File: config.mk
export PLATFORM = ihp-sg13g2
export DESIGN_NAME = cavlc_run_encoder_flat
export DESIGN_NICKNAME = d
export VERILOG_FILES = /design/src/rtl/cavlc_run_encoder_if.sv /design/src/rtl/cavlc_run_encoder.sv /design/src/flat_wrapper.sv
export SDC_FILE = /design/constraint.sdc
export NUM_CORES = 1
export LEC_CHECK = 0
export BUFFER_PORTS_ARGS = -buffer_cell sg13g2_buf_2
export CORE_MARGIN = 25
export CORE_UTILIZATION = 59
export CTS_BUF_LIST = sg13g2_buf_4
export DETAILED_ROUTE_END_ITERATION = 12
export PLACE_DENSITY = 0.89
export SYNTH_ARGS = -nofsm -noshare
export SYNTH_HDL_FRONTEND = slang
export SYNTH_SLANG_ARGS = --single-unit
File: constraint.sdc
create_clock -name clk -period 4.55 [get_ports clk]
set_input_delay 0.2275 -clock clk [delete_from_list [all_inputs] [get_ports clk]]
set_output_delay 0.2275 -clock clk [all_outputs]
set_load 0.01 [all_outputs]
File: src/rtl/cavlc_run_encoder_if.sv
// Handshake bundle between the coefficient source, the run encoder
// and the CAVLC bitstream packer.
interface cavlc_run_encoder_if;
   logic         start;
   logic [143:0] coeff_in;
   logic         busy;
   logic         hdr_valid;
   logic [4:0]   total_coeff;
   logic [3:0]   total_zeros;
   logic         code_valid;
   logic         code_ready;
   logic [10:0]  code_bits;
   logic [3:0]   code_len;
   logic         done;

   modport master (
      output start, coeff_in, code_ready,
      input  busy, hdr_valid, total_coeff, total_zeros,
      input  code_valid, code_bits, code_len, done
   );

   modport slave (
      input  start, coeff_in, code_ready,
      output busy, hdr_valid, total_coeff, total_zeros,
      output code_valid, code_bits, code_len, done
   );
endinterface

File: src/rtl/cavlc_run_encoder.sv
// CAVLC run_before encoder: scans a zigzag 4x4 block, reports
// TotalCoeff/total_zeros and emits run_before codewords top-down.
module cavlc_run_encoder (
   input  logic               clk,
   input  logic               reset_n,
   cavlc_run_encoder_if.slave bus
);

   localparam logic [2:0] S_IDLE = 3'd0;
   localparam logic [2:0] S_SCAN = 3'd1;
   localparam logic [2:0] S_HDR  = 3'd2;
   localparam logic [2:0] S_WALK = 3'd3;
   localparam logic [2:0] S_OUT  = 3'd4;
   localparam logic [2:0] S_DONE = 3'd5;

   logic [2:0]  state;
   logic [15:0] nz;
   logic [15:0] nz_in;
   logic [3:0]  idx;
   logic [3:0]  last_pos;
   logic [3:0]  p;
   logic [3:0]  zl;
   logic [3:0]  run;
   logic [4:0]  tc;
   logic [4:0]  cl;
   logic [4:0]  total_coeff;
   logic [3:0]  total_zeros;
   logic [10:0] code_bits;
   logic [3:0]  code_len;

   logic        nz_idx;
   logic        nz_p;
   logic [4:0]  tc_fin;
   logic [3:0]  last_fin;
   logic [3:0]  tz_fin;
   logic [10:0] vlc_bits;
   logic [3:0]  vlc_len;

   always_comb begin
      nz_in = '0;
      for (int i = 0; i < 16; i++)
         nz_in[i] = |bus.coeff_in[9*i +: 9];
   end

   assign nz_idx   = nz[idx];
   assign nz_p     = nz[p];
   assign tc_fin   = tc + {4'd0, nz_idx};
   assign last_fin = nz_idx ? idx : last_pos;
   // tc_fin==16 wraps to 0 in 4 bits, giving 15+1-0 = 0 as required
   assign tz_fin   = (tc_fin == 5'd0) ? 4'd0
                   : last_fin + 4'd1 - tc_fin[3:0];

   always_comb begin
      vlc_bits = '0;
      vlc_len  = 4'd1;
      unique case (1'b1)
         (zl == 4'd1): begin
            vlc_bits = {10'd0, run == 4'd0};
            vlc_len  = 4'd1;
         end
         (zl == 4'd2): begin
            vlc_bits = (run == 4'd0) ? 11'd1 : {10'd0, run == 4'd1};
            vlc_len  = (run == 4'd0) ? 4'd1 : 4'd2;
         end
         (zl == 4'd3): begin
            vlc_bits = {7'd0, 4'd3 - run};
            vlc_len  = 4'd2;
         end
         (zl == 4'd4): begin
            vlc_bits = (run < 4'd3) ? {7'd0, 4'd3 - run}
                                    : {10'd0, run == 4'd3};
            vlc_len  = (run < 4'd3) ? 4'd2 : 4'd3;
         end
         (zl == 4'd5): begin
            vlc_bits = (run < 4'd2) ? {7'd0, 4'd3 - run}
                                    : {7'd0, 4'd5 - run};
            vlc_len  = (run < 4'd2) ? 4'd2 : 4'd3;
         end
         (zl == 4'd6): begin
            vlc_len = (run == 4'd0) ? 4'd2 : 4'd3;
            case (run)
               4'd0:    vlc_bits = 11'd3;
               4'd1:    vlc_bits = 11'd0;
               4'd2:    vlc_bits = 11'd1;
               4'd3:    vlc_bits = 11'd3;
               4'd4:    vlc_bits = 11'd2;
               4'd5:    vlc_bits = 11'd5;
               4'd6:    vlc_bits = 11'd4;
               default: vlc_bits = 11'd0;
            endcase
         end
         (zl >= 4'd7): begin
            vlc_bits = (run < 4'd7) ? {7'd0, 4'd7 - run} : 11'd1;
            vlc_len  = (run < 4'd7) ? 4'd3 : run - 4'd3;
         end
         default: begin
            vlc_bits = '0;
            vlc_len  = 4'd1;
         end
      endcase
   end

   always_ff @(posedge clk) begin
      if (!reset_n) begin
         state       <= S_IDLE;
         nz          <= '0;
         idx         <= '0;
         last_pos    <= '0;
         p           <= '0;
         zl          <= '0;
         run         <= '0;
         tc          <= '0;
         cl          <= '0;
         total_coeff <= '0;
         total_zeros <= '0;
         code_bits   <= '0;
         code_len    <= '0;
      end else begin
         unique case (state)
            S_IDLE: begin
               if (bus.start) begin
                  nz       <= nz_in;
                  tc       <= '0;
                  last_pos <= '0;
                  idx      <= '0;
                  state    <= S_SCAN;
               end
            end
            S_SCAN: begin
               tc       <= tc_fin;
               last_pos <= last_fin;
               idx      <= idx + 4'd1;
               if (idx == 4'd15) begin
                  total_coeff <= tc_fin;
                  total_zeros <= tz_fin;
                  state       <= S_HDR;
               end
            end
            S_HDR: begin
               if (total_coeff <= 5'd1 || total_zeros == 4'd0) begin
                  state <= S_DONE;
               end else begin
                  zl    <= total_zeros;
                  cl    <= total_coeff;
                  run   <= '0;
                  p     <= last_pos - 4'd1;
                  state <= S_WALK;
               end
            end
            S_WALK: begin
               p <= p - 4'd1;
               if (nz_p) begin
                  code_bits <= vlc_bits;
                  code_len  <= vlc_len;
                  zl        <= zl - run;
                  cl        <= cl - 5'd1;
                  run       <= '0;
                  state     <= S_OUT;
               end else begin
                  run <= run + 4'd1;
               end
            end
            S_OUT: begin
               // lowest coefficient's run is implied, so stop at cl==1
               if (bus.code_ready)
                  state <= (zl == 4'd0 || cl == 5'd1) ? S_DONE : S_WALK;
            end
            S_DONE: state <= S_IDLE;
            default: state <= S_IDLE;
         endcase
      end
   end

   assign bus.busy        = (state != S_IDLE);
   assign bus.hdr_valid   = (state == S_HDR);
   assign bus.code_valid  = (state == S_OUT);
   assign bus.done        = (state == S_DONE);
   assign bus.total_coeff = total_coeff;
   assign bus.total_zeros = total_zeros;
   assign bus.code_bits   = code_bits;
   assign bus.code_len    = code_len;

endmodule

File: src/flat_wrapper.sv
// flat-port wrapper written by rule: the top's interface ports become plain ports
module cavlc_run_encoder_flat 
  (clk, reset_n, bus_start, bus_coeff_in, bus_code_ready, bus_busy, bus_hdr_valid, bus_total_coeff, bus_total_zeros, bus_code_valid, bus_code_bits, bus_code_len, bus_done);
  cavlc_run_encoder_if bus_i ();
  input  logic clk;
  input  logic reset_n;
  input wire logic [$bits(bus_i.start)-1:0] bus_start;
  input wire logic [$bits(bus_i.coeff_in)-1:0] bus_coeff_in;
  input wire logic [$bits(bus_i.code_ready)-1:0] bus_code_ready;
  output wire logic [$bits(bus_i.busy)-1:0] bus_busy;
  output wire logic [$bits(bus_i.hdr_valid)-1:0] bus_hdr_valid;
  output wire logic [$bits(bus_i.total_coeff)-1:0] bus_total_coeff;
  output wire logic [$bits(bus_i.total_zeros)-1:0] bus_total_zeros;
  output wire logic [$bits(bus_i.code_valid)-1:0] bus_code_valid;
  output wire logic [$bits(bus_i.code_bits)-1:0] bus_code_bits;
  output wire logic [$bits(bus_i.code_len)-1:0] bus_code_len;
  output wire logic [$bits(bus_i.done)-1:0] bus_done;
  assign bus_i.start = bus_start;
  assign bus_i.coeff_in = bus_coeff_in;
  assign bus_i.code_ready = bus_code_ready;
  assign bus_busy = bus_i.busy;
  assign bus_hdr_valid = bus_i.hdr_valid;
  assign bus_total_coeff = bus_i.total_coeff;
  assign bus_total_zeros = bus_i.total_zeros;
  assign bus_code_valid = bus_i.code_valid;
  assign bus_code_bits = bus_i.code_bits;
  assign bus_code_len = bus_i.code_len;
  assign bus_done = bus_i.done;
  cavlc_run_encoder u_core (.clk(clk), .reset_n(reset_n), .bus(bus_i));
endmodule
# After elaboration in Yosys (flattened, before gate mapping)
# Cells that the tools add are included.
[op_classes] n_addsub=13 multipliers=0 n_div=0 n_lt_le_gt_ge=7 n_eq_ne=24 shift=0 mux=41 n_bitwise=0 reduce_logical=34
[ops] operator="$reduce_or 9->1" count=16
[ops] operator="$pmux 11 s7" count=1
[ops] operator="$mux 4" count=12
[ops] operator="$pmux 4 s2" count=5
[ops] operator="$pmux 3 s5" count=2
[ops] operator="$eq 4x3->1 const B" count=6
[ops] operator="$pmux 4 s6" count=1
[ops] operator="$pmux 5 s2" count=2
[ops] operator="$mux 3" count=6
[ops] operator="$eq 4x2->1 const B" count=4
[ops] operator="$mux 5" count=3
[ops] operator="$add 4x1->4 const B" count=3
[ops] operator="$logic_not 4->1" count=3
[ops] operator="$lt 4x5->1 const B" count=2
[ops] operator="$reduce_and 2->1" count=5
[ops] operator="$bmux 1 s4" count=2
[ops] operator="$eq 4x1->1 const B" count=2
[ops] operator="$lt 4x2->1 const B" count=2
[ops] operator="$sub 3x4->4 const A" count=2
[ops] operator="$sub 4x1->4 const B" count=2
[ops] operator="$sub 4x4->4" count=2
[ops] operator="$eq 3x2->1 const B" count=2
[ops] operator="$eq 3x3->1 const B" count=2
[ops] operator="$mux 1" count=6
[ops] operator="other kinds (21)" count=26
[word_totals] ff_bits=73 latchBits=0 ram_bits=0 rom_bits=0 inputBits=148 output_inout_bits=28 word_cells=132 memories=0

# Longest topological paths before layout
# Gate-level depths: netlist of run 1.
[logic_depth] depth_word=6 depth_mapped=11

# Worst setup path before layout of run 1
# Ideal clock, no wire load.
[synth_timing] path_type="register to register" from="register u_core.idx[3]" to="register u_core.total_zeros[3] (netlist: u_core.bus.total_zeros[3])" setup_ns=0.118 t_arrival_ns=1.403 path_slack_ns=3.028 stages_incl_launch_ff=12 n_path_buf=3 period_less_slack_ns=1.522 cell_sequence="dfrbpq_1 -> buf_8 -> buf_16 -> mux2_1 -> mux4_1 -> mux2_2 -> and3_1 -> buf_4 -> xnor2_1 -> xnor2_1 -> mux2_1 -> nand2_1"
[synth_via] elab_chain_cells=6 elab_cells_between_ends=10 cone_classes="add/sub (3); eq/ne (1); mux (4); reduce/logical (2)"
[synth_rtl] element="start: declaration" line="cavlc_run_encoder.sv:19" rtl="logic [3:0] idx;"
[synth_rtl] element="start signal: assignment" line="cavlc_run_encoder.sv:132" rtl="idx <= idx + 4'd1;"
[synth_rtl] element="$bmux 1 s4" line="cavlc_run_encoder.sv:45" rtl="assign nz_idx = nz[idx];"
[synth_rtl] element="$mux 1 (implied by the code)" line="cavlc_run_encoder.sv:45"
[synth_rtl] element="$mux 4" line="cavlc_run_encoder.sv:48" rtl="assign last_fin = nz_idx ? idx : last_pos;"
[synth_rtl] element="$add 4x1->4" line="cavlc_run_encoder.sv:51" rtl=": last_fin + 4'd1 - tc_fin[3:0];"
[synth_rtl] element="$sub 4x4->4" line="cavlc_run_encoder.sv:51"
[synth_rtl] element="$mux 4" line="cavlc_run_encoder.sv:50" rtl="assign tz_fin = (tc_fin == 5'd0) ? 4'd0"
[synth_rtl] element="end signal: assignment" line="cavlc_run_encoder.sv:135" rtl="total_zeros <= tz_fin;"
[synth_rtl] element="end: declaration" line="cavlc_run_encoder.sv:27" rtl="logic [3:0] total_zeros;"
# Parallel ways exist; a longest one is shown, timed or not. The select of a mux whose other input is x is not followed.
# A chain may end at the register's enable or synchronous reset.

# Worst setup path after layout of run 1
# Ends and elaborated chain as after synthesis.

==> out/summary.txt, run 1 <==
DRT antenna net count: 0
total grt overflow: 0
fin crit share: 0.444
Final Max Tran Viols: 0
area grow syn2layout: 23.5%
placed cell count: 845
Hold Vio Cnt, Final: 0
clock buffer depth: 2
Hold Slack: 175 ps
Yosys top cell area share: 0.359
Worst Setup End Kind: flip-flop
Setup Fix Bufs, Post-CTS: 0
max_slew headroom: 0.879
tap cells: 0
Avg Synthesized Cell Area: 14.4 um^2
layout cell share with drive strength beyond 1: 0.215
worst skew pair latency: 280 ps
initial antenna violation count: 0
Ys Warns: 1
placed cell area: 10800 um^2
final worst clock skew: 8.69 ps
Worst-path clk slew: 40 ps
Power per Cell Area: 149 nW/um^2
Synth area leaders: dfrbpq_1 (36%), nor2_1 (5.9%), mux2_1 (4.8%), o21ai_1 (4.8%), mux4_1 (4.2%)
R2R setup slack: 2530 ps
FILL cells: 668
pre-CTS setup slack: 2580 ps
Max FO, Critical Path: 8
worst hold path type: primary input to flip-flop
total global-route track usage: 0.104
pin count of the biggest net entering global routing: 17
Core Area: 14900 um^2
clock sink count: 66
TritonRoute pass-1 iters: 5
row cnt: 32
Nets: 1012
final non-filler cell area: 11100 um^2
Syn Inst Count: 626
full die area: 30100 um^2
Detail Route Metal3 WL: 10.7 mm
Hold Buf Count CTS: 0
DR WL/cell: 27.2 um
Least-Margin Pin Slew: 303 ps
vias in the first global route: 5195
VDD IR max: 4.26 mV
post-synth cell types: 36
max-fanout violation count: 1
violated checks: fanout limit
Port-buffer cells: 168
Root Buffer: buf_4
setup ws final: 2530 ps
IO Count: 176
via count: 5431
post-synthesis sequential area ratio: 0.359
CTS tree: done
post-CTS resize count: 0
vias per std cell: 6.20
status: finished, violations left
# DRC: 0
ys flop type: dfrbpq_1
H-tree depth: 4
Die Span Y: 174 um
ant diodes: 0
mapped cell area: 9000 um^2
WS Path Type: flip-flop to flip-flop
starting density of the core: 0.606
synthesized flop and latch total: 66
DP HPWL: 20.1 mm
DRT iter0 DRCs: 521
crit path DAT: 2180 ps
RSZ-0062 raised after global routing: no
TNS Setup: 0 ps
wl on Metal2: 11.4 mm
setup violators final: 0
Fmax: 0.494 GHz
max-cap check violation count: 0
LEAKAGE: 297 nW
Metal4 WL: 1.70 mm
routability congestion estimate from global placement: 0.684
worst path required time: 4710 ps
first-pass GRT wire length: 36.1 mm
chip width: 174 um
Total Wirelength: 23.8 mm
startpoint types: flip-flop
Post-Layout Cell Count: 876
min Tclk post-route: 2020 ps
area leader, netlist: dfrbpq_1
Inserted Clock Buffers: 17
==> cells in the final DEF, fill, tap and decap left out <==
master / count
xnor2_1: 22
nor2b_1: 13
inv_1: 46
nand4_1: 2
mux4_1: 10
or2_1: 5
mux2_2: 1
tielo: 7
nor3_1: 40
tiehi: 66
buf_4: 17
mux2_1: 24
buf_2: 168
xor2_1: 6
nand2_1: 39
or4_1: 16
and3_1: 2
buf_1: 45
a22oi_1: 30
a21o_1: 5
a21oi_2: 1
or3_1: 2
dfrbpq_1: 66
o21ai_1: 48
a21oi_1: 35
nand3b_1: 3
nor4_1: 21
nand2b_1: 17
and2_1: 14
and4_1: 1
nor4_2: 1
a221oi_1: 19
nand3_1: 11
nor2_1: 73
==> cells by family after synthesis <==
family | synth area share
buffers and inverters | 0.0834
xor gates and xnor gates | 0.0451
and+or+nand+nor | 0.259
other | 0.00161
muxes | 0.0929
AOI/OAI and AO/OA | 0.159
DFF | 0.359
==> flip-flops by register name, indices dropped and copies added (netlist names), 5 cells and up <==
register                cells
u_core.bus.total_coeff      5
u_core.cl                   5
u_core.nz                  16
u_core.tc                   5
==> Yosys cell counts (2+ instances only) <==
cell type / number
a21o_1: 5
a21oi_1: 35
a221oi_1: 19
a22oi_1: 30
and2_1: 14
and3_1: 2
buf_1: 47
buf_2: 12
buf_4: 4
dfrbpq_1: 66
inv_1: 32
mux2_1: 24
mux4_1: 10
nand2_1: 39
nand2b_1: 17
nand3_1: 11
nand3b_1: 3
nand4_1: 2
nor2_1: 73
nor2b_1: 13
nor3_1: 40
nor4_1: 21
o21ai_1: 48
or2_1: 5
or3_1: 2
or4_1: 16
xnor2_1: 22
xor2_1: 6
==> area by class of cell <==
class | count | area [um^2] | area share
tie | 73 | 530 | 0.0477
multi-input combinational | 461 | 5000 | 0.450
inverter | 32 | 174 | 0.0157
clock buffer | 17 | 247 | 0.0222
sequential | 66 | 3230 | 0.291
timing repair buffer | 213 | 1850 | 0.167
clock inverter | 14 | 76.2 | 0.00686
==> stage by stage <==
| stage | utilization | total power [mW] |
|---|---|---|
| 2_1_floorplan | - | 1.23 |
| 3_3_place_gp | 0.726 | 1.34 |
| 3_5_place_dp | 0.726 | 1.36 |
| 4_1_cts | 0.748 | 1.65 |
| 5_1_grt | 0.748 | 1.74 |
| 6_report | 0.748 | 1.65 |
==> worst paths after layout <==
check,startpoint,end,depth (start not counted)
setup / recovery,u_core.idx[3],u_core.bus.total_zeros[3],10
hold / removal,reset_n,u_core.bus.total_coeff[3],2
setup reg to reg,u_core.idx[3],u_core.bus.total_zeros[3],10
hold reg to reg,u_core.bus.code_len[0],u_core.bus.code_len[0],2
==> per-layer routing <==
layer | share of wire | vias to the layer above | global-route usage
Metal1 | - | 2685 | -
Metal2 | 0.48 | 2435 | 0.264
Metal3 | 0.45 | 308 | 0.163
Metal4 | 0.071 | 3 | 0.00145
Metal5 | 0.00059 | - | 0
==> worst max-delay path, cell delays in order (launching register included) <==
cell      delay (ps)
dfrbpq_1         250
buf_1            230
mux2_1           220
mux4_1           230
mux2_2           210
buf_1            180
nor4_2           160
nand3b_1         110
nand3_1          110
mux2_1           160
nand2_1           40
==> power breakdown <==
group / internal, mW / switching [mW]
clock: 0.145 / 0.148
combinational: 0.207 / 0.232
sequential: 0.870 / 0.0495
(Power assumes the default switching activity.)
==> run 2, diff against run 1 <==
--- a/config.mk
+++ b/config.mk
@@ -5,12 +5,13 @@
 export SDC_FILE = /design/constraint.sdc
 export NUM_CORES = 1
 export LEC_CHECK = 0
+export ABC_AREA = 1
 export BUFFER_PORTS_ARGS = -buffer_cell sg13g2_buf_2
 export CORE_MARGIN = 25
-export CORE_UTILIZATION = 59
+export CORE_UTILIZATION = 53
 export CTS_BUF_LIST = sg13g2_buf_4
 export DETAILED_ROUTE_END_ITERATION = 12
-export PLACE_DENSITY = 0.89
+export PLACE_DENSITY = 0.83
 export SYNTH_ARGS = -nofsm -noshare
 export SYNTH_HDL_FRONTEND = slang
 export SYNTH_SLANG_ARGS = --single-unit
==> constraint.sdc (replaced) <==
create_clock -name clk -period 2.1 [get_ports clk]
set_input_delay 0.105 -clock clk [delete_from_list [all_inputs] [get_ports clk]]
set_output_delay 0.105 -clock clk [all_outputs]
set_load 0.01 [all_outputs]
==> out/summary.txt, run 2 <==
status: finished, violations left
violated checks: fanout limit
full die area: 30300 um^2 (+0.68%)
Port-buffer cells: 168 (unchanged)
Root Buffer: buf_4
first-pass GRT wire length: 33.1 mm (-8.4%)
max-fanout violation count: 1 (unchanged)
worst hold path type: primary input to flip-flop
Nets: 1031 (+1.9%)
fin crit share: 0.939 (+0.495)
Post-Layout Cell Count: 895 (+2.2%)
area grow syn2layout: 27.5%
VDD IR max: 6.36 mV (+49%)
Cell Chain, Critical Path: buf_2 -> nor2_2 -> nand2_1 -> nor2b_1 -> nand2_1 -> nand3_1 -> nand2_2 -> buf_1 -> nand2_1 -> o21ai_1 -> nand3_1 -> nand3_1 -> nor2b_1 -> xor2_1 -> nand2_1 -> a21oi_1
initial antenna violation count: 0 (unchanged)
DP HPWL: 18.4 mm (-8.7%)
Inserted Clock Buffers: 17 (unchanged)
setup ws final: 128 ps (-2400 ps)
LEAKAGE: 328 nW (+10%)
Die Span Y: 174 um (+0.34%)
setup violators final: 0 (unchanged)
pin count of the biggest net entering global routing: 17 (unchanged)
area leader, netlist: dfrbpq_1
Critical R2R Capture: u_core.bus.total_zeros[2]
vias in the first global route: 4943 (-4.9%)
clock buffer depth: 2 (unchanged)
Hold Startpoint: bus_coeff_in[8]
Ys Warns: 1 (unchanged)
WHS Endpoint: u_core.nz[0]
WS Path Type: flip-flop to flip-flop
delay-heaviest family, CP: simple AND/OR/NAND/NOR gates
R2R setup slack: 130 ps (-2400 ps)
H-tree depth: 4 (unchanged)
commonest non-fill, non-tap cell in the layout: buf_2
final worst clock skew: 8.73 ps (+0.0469 ps)
chip width: 174 um (+0.34%)
placed cell area: 10100 um^2 (-6.7%)
DRT iter0 DRCs: 392 (-25%)
Avg Synthesized Cell Area: 13.0 um^2 (-9.6%)
post-synth cell types: 35 (-2.8%)
final non-filler cell area: 10400 um^2 (-6.4%)
Syn Inst Count: 628 (+0.32%)
CTS tree: done
ys flop type: dfrbpq_1
DRT antenna net count: 0 (unchanged)
Fmax: 0.507 GHz (+2.5%)
Yosys top cell area share: 0.396 (+0.0368)
Max FO, Critical Path: 8 (unchanged)
mapped cell area: 8160 um^2 (-9.3%)
max_slew headroom: 0.827 (-0.0527)
tap cells: 0 (unchanged)
IO Count: 176 (unchanged)
most frequent cells in the layout: buf_2 (172), nand2_1 (91), a21oi_1 (83)
starting density of the core: 0.547 (-0.0585)
max-cap check violation count: 0 (unchanged)
number of flip-flops in the largest register: 16 (unchanged)
startpoint types: flip-flop
ant diodes: 0 (unchanged)
min Tclk post-route: 1970 ps (-50.0 ps)
DR WL/cell: 24.2 um (-11%)
layout cell share with drive strength beyond 1: 0.230 (+0.0156)
R2R cell count: 16 (+6)
FILL cells: 786 (+18%)
Hold Vio Cnt, Final: 0 (unchanged)
synthesized flop and latch total: 66 (unchanged)
CP bufs+invs: 2 (unchanged)
Biggest register: u_core.nz
routability congestion estimate from global placement: 0.582 (-15%)
post-synthesis sequential area ratio: 0.396 (+0.0368)
worst skew pair latency: 290 ps (about the same)
Least-Margin Pin Slew: 435 ps (+132 ps)
Synth area leaders: dfrbpq_1 (40%), a21oi_1 (9.2%), nand2_1 (8.1%), o21ai_1 (7.0%), nor2_1 (5.8%)
Hold Buf Count CTS: 0 (unchanged)
# DRC: 0 (unchanged)
Hold Slack: 18.0 ps (-157 ps)
count leader, synth: nand2_1
clock sink count: 66 (unchanged)
pre-CTS setup slack: 103 ps (-2480 ps)
reg2reg start: u_core.idx[0]
total grt overflow: 0 (unchanged)
Total Wirelength: 21.7 mm (-8.9%)
Commonest cells post-synth: nand2_1 (91), a21oi_1 (83), dfrbpq_1 (66)
Worst Setup End Kind: flip-flop
Final Max Tran Viols: 0 (unchanged)
Power per Cell Area: 285 nW/um^2 (+92%)
total global-route track usage: 0.0943 (-0.0102)
Worst path most repeated cell: nand2_1
crit path DAT: 2140 ps (-40 ps)
vias per std cell: 5.68 (-8.4%)
row cnt: 32 (unchanged)
Core Area: 14900 um^2 (+0.39%)
via count: 5085 (-6.4%)
hold path cells: 3 (+1)
TritonRoute pass-1 iters: 5 (unchanged)
worst path required time: 2260 ps (-2450 ps)
Worst-path clk slew: 50 ps (about the same)
placed cell count: 863 (+2.1%)
slowest CP cell: dfrbpq_1
Critical Path Max Stage Delay: 220 ps (-30 ps)
[run 2: changes by cell type after synthesis, moves of 16 or more]
cell	delta
mux2_1	-24
a22oi_1	-21
nor3_1	-24
nand2_1	+52
inv_1	+22
a21oi_1	+48
or4_1	-16
nand3_1	+25
[run 2: worst register-to-register path: stages (launching register included)]
cell	delay, ps
dfrbpq_1	220
buf_2	150
nor2_2	90
nand2_1	60
nor2b_1	80
nand2_1	40
nand3_1	120
nand2_2	90
buf_1	160
nand2_1	70
o21ai_1	110
nand3_1	180
nand3_1	100
nor2b_1	130
xor2_1	120
nand2_1	60
a21oi_1	60
[run 2: worst max path at each step]
| stage | cells after the start | slack (ps) | endpoint | start |
|---|---|---|---|---|
| 2_1_floorplan | 18 | 510 | u_core.bus.total_zeros[3] | u_core.idx[0] |
| 3_3_place_gp | 15 | 310 | u_core.bus.total_zeros[3] | u_core.idx[0] |
| 3_5_place_dp | 15 | 100 | u_core.bus.total_zeros[3] | u_core.idx[0] |
| 4_1_cts | 15 | 70 | u_core.bus.total_zeros[3] | u_core.idx[0] |
| 5_1_grt | 16 | -40 | u_core.bus.total_zeros[2] | u_core.idx[0] |
| 6_report | 16 | 130 | u_core.bus.total_zeros[2] | u_core.idx[0] |
[run 2: logic make-up after synthesis]
logic type / Yosys count / synth area share
buf+inv: 96 / 0.0891
xor+xnor: 18 / 0.0320
simple gates: 283 / 0.293
other cells: 2 / 0.00178
flops: 66 / 0.396
compound gates: 163 / 0.188
[run 2: area by class of cell]
class | count | area [um^2] | share of cell area
tie | 73 | 530 | 0.0509
clock buffer | 17 | 247 | 0.0237
multi-input combinational | 464 | 4190 | 0.403
sequential | 66 | 3240 | 0.311
inverter | 57 | 330 | 0.0317
clock inverter | 14 | 76.2 | 0.00732
timing repair buffer | 204 | 1800 | 0.173
[run 2: through the flow]
step                      power (mW)  TNS [ps]  utilization
after global placement          2.30         0        0.674
after detailed placement        2.33         0        0.674
final                           2.97         0        0.697
after global routing            3.09     -35.2        0.697
after floorplan                 2.17         0            -
after CTS                       2.96         0        0.696
[run 2: routing by layer]
metal / track usage / wire length, um
Metal3: 0.127 / 8170
Metal5: 0 / 0
Metal4: 0.00246 / 1230
Metal2: 0.263 / 12300
[run 2: report_power, final]
group	internal, mW	total (mW)	switching (mW)
Combinational	0.205	0.485	0.280
Sequential	1.79	1.83	0.0483
Clock	0.315	0.647	0.332
[run 2: repair_timing]
item	in CTS	in global routing
setup buffers	0	1
resized for setup	0	3
setup endpoints to repair	0	4
==> run 3, diff against run 2 <==
--- a/config.mk
+++ b/config.mk
@@ -5,13 +5,12 @@
 export SDC_FILE = /design/constraint.sdc
 export NUM_CORES = 1
 export LEC_CHECK = 0
-export ABC_AREA = 1
 export BUFFER_PORTS_ARGS = -buffer_cell sg13g2_buf_2
 export CORE_MARGIN = 25
-export CORE_UTILIZATION = 53
+export CORE_UTILIZATION = 54
 export CTS_BUF_LIST = sg13g2_buf_4
 export DETAILED_ROUTE_END_ITERATION = 12
-export PLACE_DENSITY = 0.83
+export PLACE_DENSITY = 0.82
 export SYNTH_ARGS = -nofsm -noshare
 export SYNTH_HDL_FRONTEND = slang
 export SYNTH_SLANG_ARGS = --single-unit
==> out/summary.txt, run 3 (synthesis results as in run 1) <==
status: finished, violations left
violated checks: fanout limit
Root Buffer: buf_4
# DRC: 0 (unchanged)
Hold Buf Count CTS: 0 (unchanged)
TritonRoute pass-1 iters: 5 (unchanged)
fin crit share: 0.887 (-0.0521)
routability congestion estimate from global placement: 0.645 (+11%)
Worst path depth: 10 (-6)
max_slew headroom: 0.856 (+0.0291)
Max FO, Critical Path: 8 (unchanged)
Power per Cell Area: 322 nW/um^2 (+13%)
layout cell share with drive strength beyond 1: 0.215 (-0.0152)
crit path DAT: 2030 ps (-110 ps)
Port-buffer cells: 168 (unchanged)
delay-heaviest family, CP: multiplexers
DRT antenna net count: 0 (unchanged)
total grt overflow: 0 (unchanged)
RSZ-0062 raised after global routing: no
final worst clock skew: 7.05 ps (-1.69 ps)
Setup Fix Bufs, Post-CTS: 0 (unchanged)
post-CTS resize count: 0 (unchanged)
Final Max Tran Viols: 0 (unchanged)
max-fanout violation count: 1 (unchanged)
max-cap check violation count: 0 (unchanged)
Biggest register: u_core.nz
final core occ: 0.694 (-0.00333)
Core Area: 16000 um^2 (+7.5%)
vias in the first global route: 5308 (+7.4%)
commonest non-fill, non-tap cell in the layout: buf_2
Metal4 WL: 901 um (-27%)
full die area: 32100 um^2 (+5.8%)
first-pass GRT wire length: 35.3 mm (+6.6%)
worst skew pair latency: 290 ps (about the same)
tap cells: 0 (unchanged)
DP HPWL: 19.6 mm (+7.1%)
pin count of the biggest net entering global routing: 17 (unchanged)
CTS tree: done
clock sink count: 66 (unchanged)
Worst-path clk slew: 40 ps (about the same)
Nets: 1015 (-1.6%)
clock buffer depth: 2 (unchanged)
initial antenna violation count: 0 (unchanged)
hold path cells: 2 (-1)
Worst Setup End Kind: flip-flop
starting density of the core: 0.561 (+0.0139)
number of flip-flops in the largest register: 16 (unchanged)
area grow syn2layout: 23.7%
vias per std cell: 5.97 (+5.0%)
TNS Setup: 0 ps (unchanged)
Die Span Y: 179 um (+2.9%)
min Tclk post-route: 1860 ps (-109 ps)
Detail Route Metal3 WL: 10.8 mm (+32%)
startpoint types: flip-flop
Hold Vio Cnt, Final: 0 (unchanged)
Least-Margin Pin Slew: 362 ps (-73.0 ps)
IO Count: 176 (unchanged)
total global-route track usage: 0.0975 (+0.00325)
R2R cell count: 10 (-6)
Fmax: 0.537 GHz (+5.9%)
WS Path Type: flip-flop to flip-flop
worst path required time: 2260 ps (about the same)
Total Wirelength: 23.3 mm (+7.4%)
Cell Chain, Critical Path: buf_2 -> mux2_1 -> mux4_1 -> mux2_2 -> buf_1 -> mux2_1 -> xor2_1 -> xnor2_1 -> a22oi_1 -> nor2_1
DR WL/cell: 26.5 um (+9.3%)
Critical Path Max Stage Delay: 250 ps (+30 ps)
slowest CP cell: dfrbpq_1
LEAKAGE: 361 nW (+10%)
chip width: 179 um (+2.9%)
worst hold path type: primary input to flip-flop
most frequent cells in the layout: buf_2 (169), nor2_1 (73), dfrbpq_1 (66), tiehi (66), o21ai_1 (48)
DRT iter0 DRCs: 406 (+3.6%)
ant diodes: 0 (unchanged)
wl on Metal2: 11.6 mm (-5.7%)
CP bufs+invs: 2 (unchanged)
setup violators final: 0 (unchanged)
H-tree depth: 4 (unchanged)
Inserted Clock Buffers: 17 (unchanged)
VDD IR max: 7.35 mV (+16%)
row cnt: 33 (+3.1%)
Worst path most repeated cell: mux2_1
via count: 5246 (+3.2%)
==> run 3: layout make-up <==
| type | instances | area [um^2] |
|---|---|---|
| fill | 813 | 4910 |
| sequential | 66 | 3230 |
| timing repair buffer | 216 | 1870 |
| clock inverter | 14 | 76.2 |
| multi-input combinational | 461 | 5000 |
| clock buffer | 17 | 247 |
| tie | 73 | 530 |
| inverter | 32 | 174 |
==> run 3: routing by layer <==
metal | vias to the layer above | track usage | part of all wire
Metal1 | 2698 | - | -
Metal2 | 2352 | 0.239 | 0.50
Metal3 | 196 | 0.159 | 0.46
Metal4 | 0 | 0.000996 | 0.039
Metal5 | - | 0 | 0
==> run 3: per-stage QoR <==
stage	power, mW	cell area, um^2	hold WS, ps	std cells	worst slack, ps
4_1_cts	3.59	11100	35.5	879	244
5_1_grt	3.77	11100	15.5	879	133
2_1_floorplan	2.66	9520	266	697	578
3_3_place_gp	2.92	10800	283	848	378
6_report	3.59	11100	49.7	879	237
3_5_place_dp	2.96	10800	284	848	274
==> run 3: worst paths after layout <==
path | startpoint | endpoint | slack (ps)
setup / recovery | u_core.idx[3] | u_core.bus.total_zeros[1] | 240
hold / removal | reset_n | u_core.bus.code_bits[1] | 50
setup reg to reg | u_core.idx[3] | u_core.bus.total_zeros[1] | 240
hold reg to reg | u_core.bus.code_len[0] | u_core.bus.code_len[0] | 290
==> run 3: where the power goes <==
part	total [mW]	internal, mW	switching [mW]
clock network	0.634	0.314	0.320
logic	0.956	0.451	0.505
registers	2.00	1.89	0.111
total	3.59	2.65	0.935
==> run 3: worst register-to-register path: stages, from the launching register on <==
cell	delay (ps)
dfrbpq_1	250
buf_2	190
mux2_1	200
mux4_1	220
mux2_2	220
buf_1	150
mux2_1	160
xor2_1	120
xnor2_1	110
a22oi_1	70
nor2_1	60
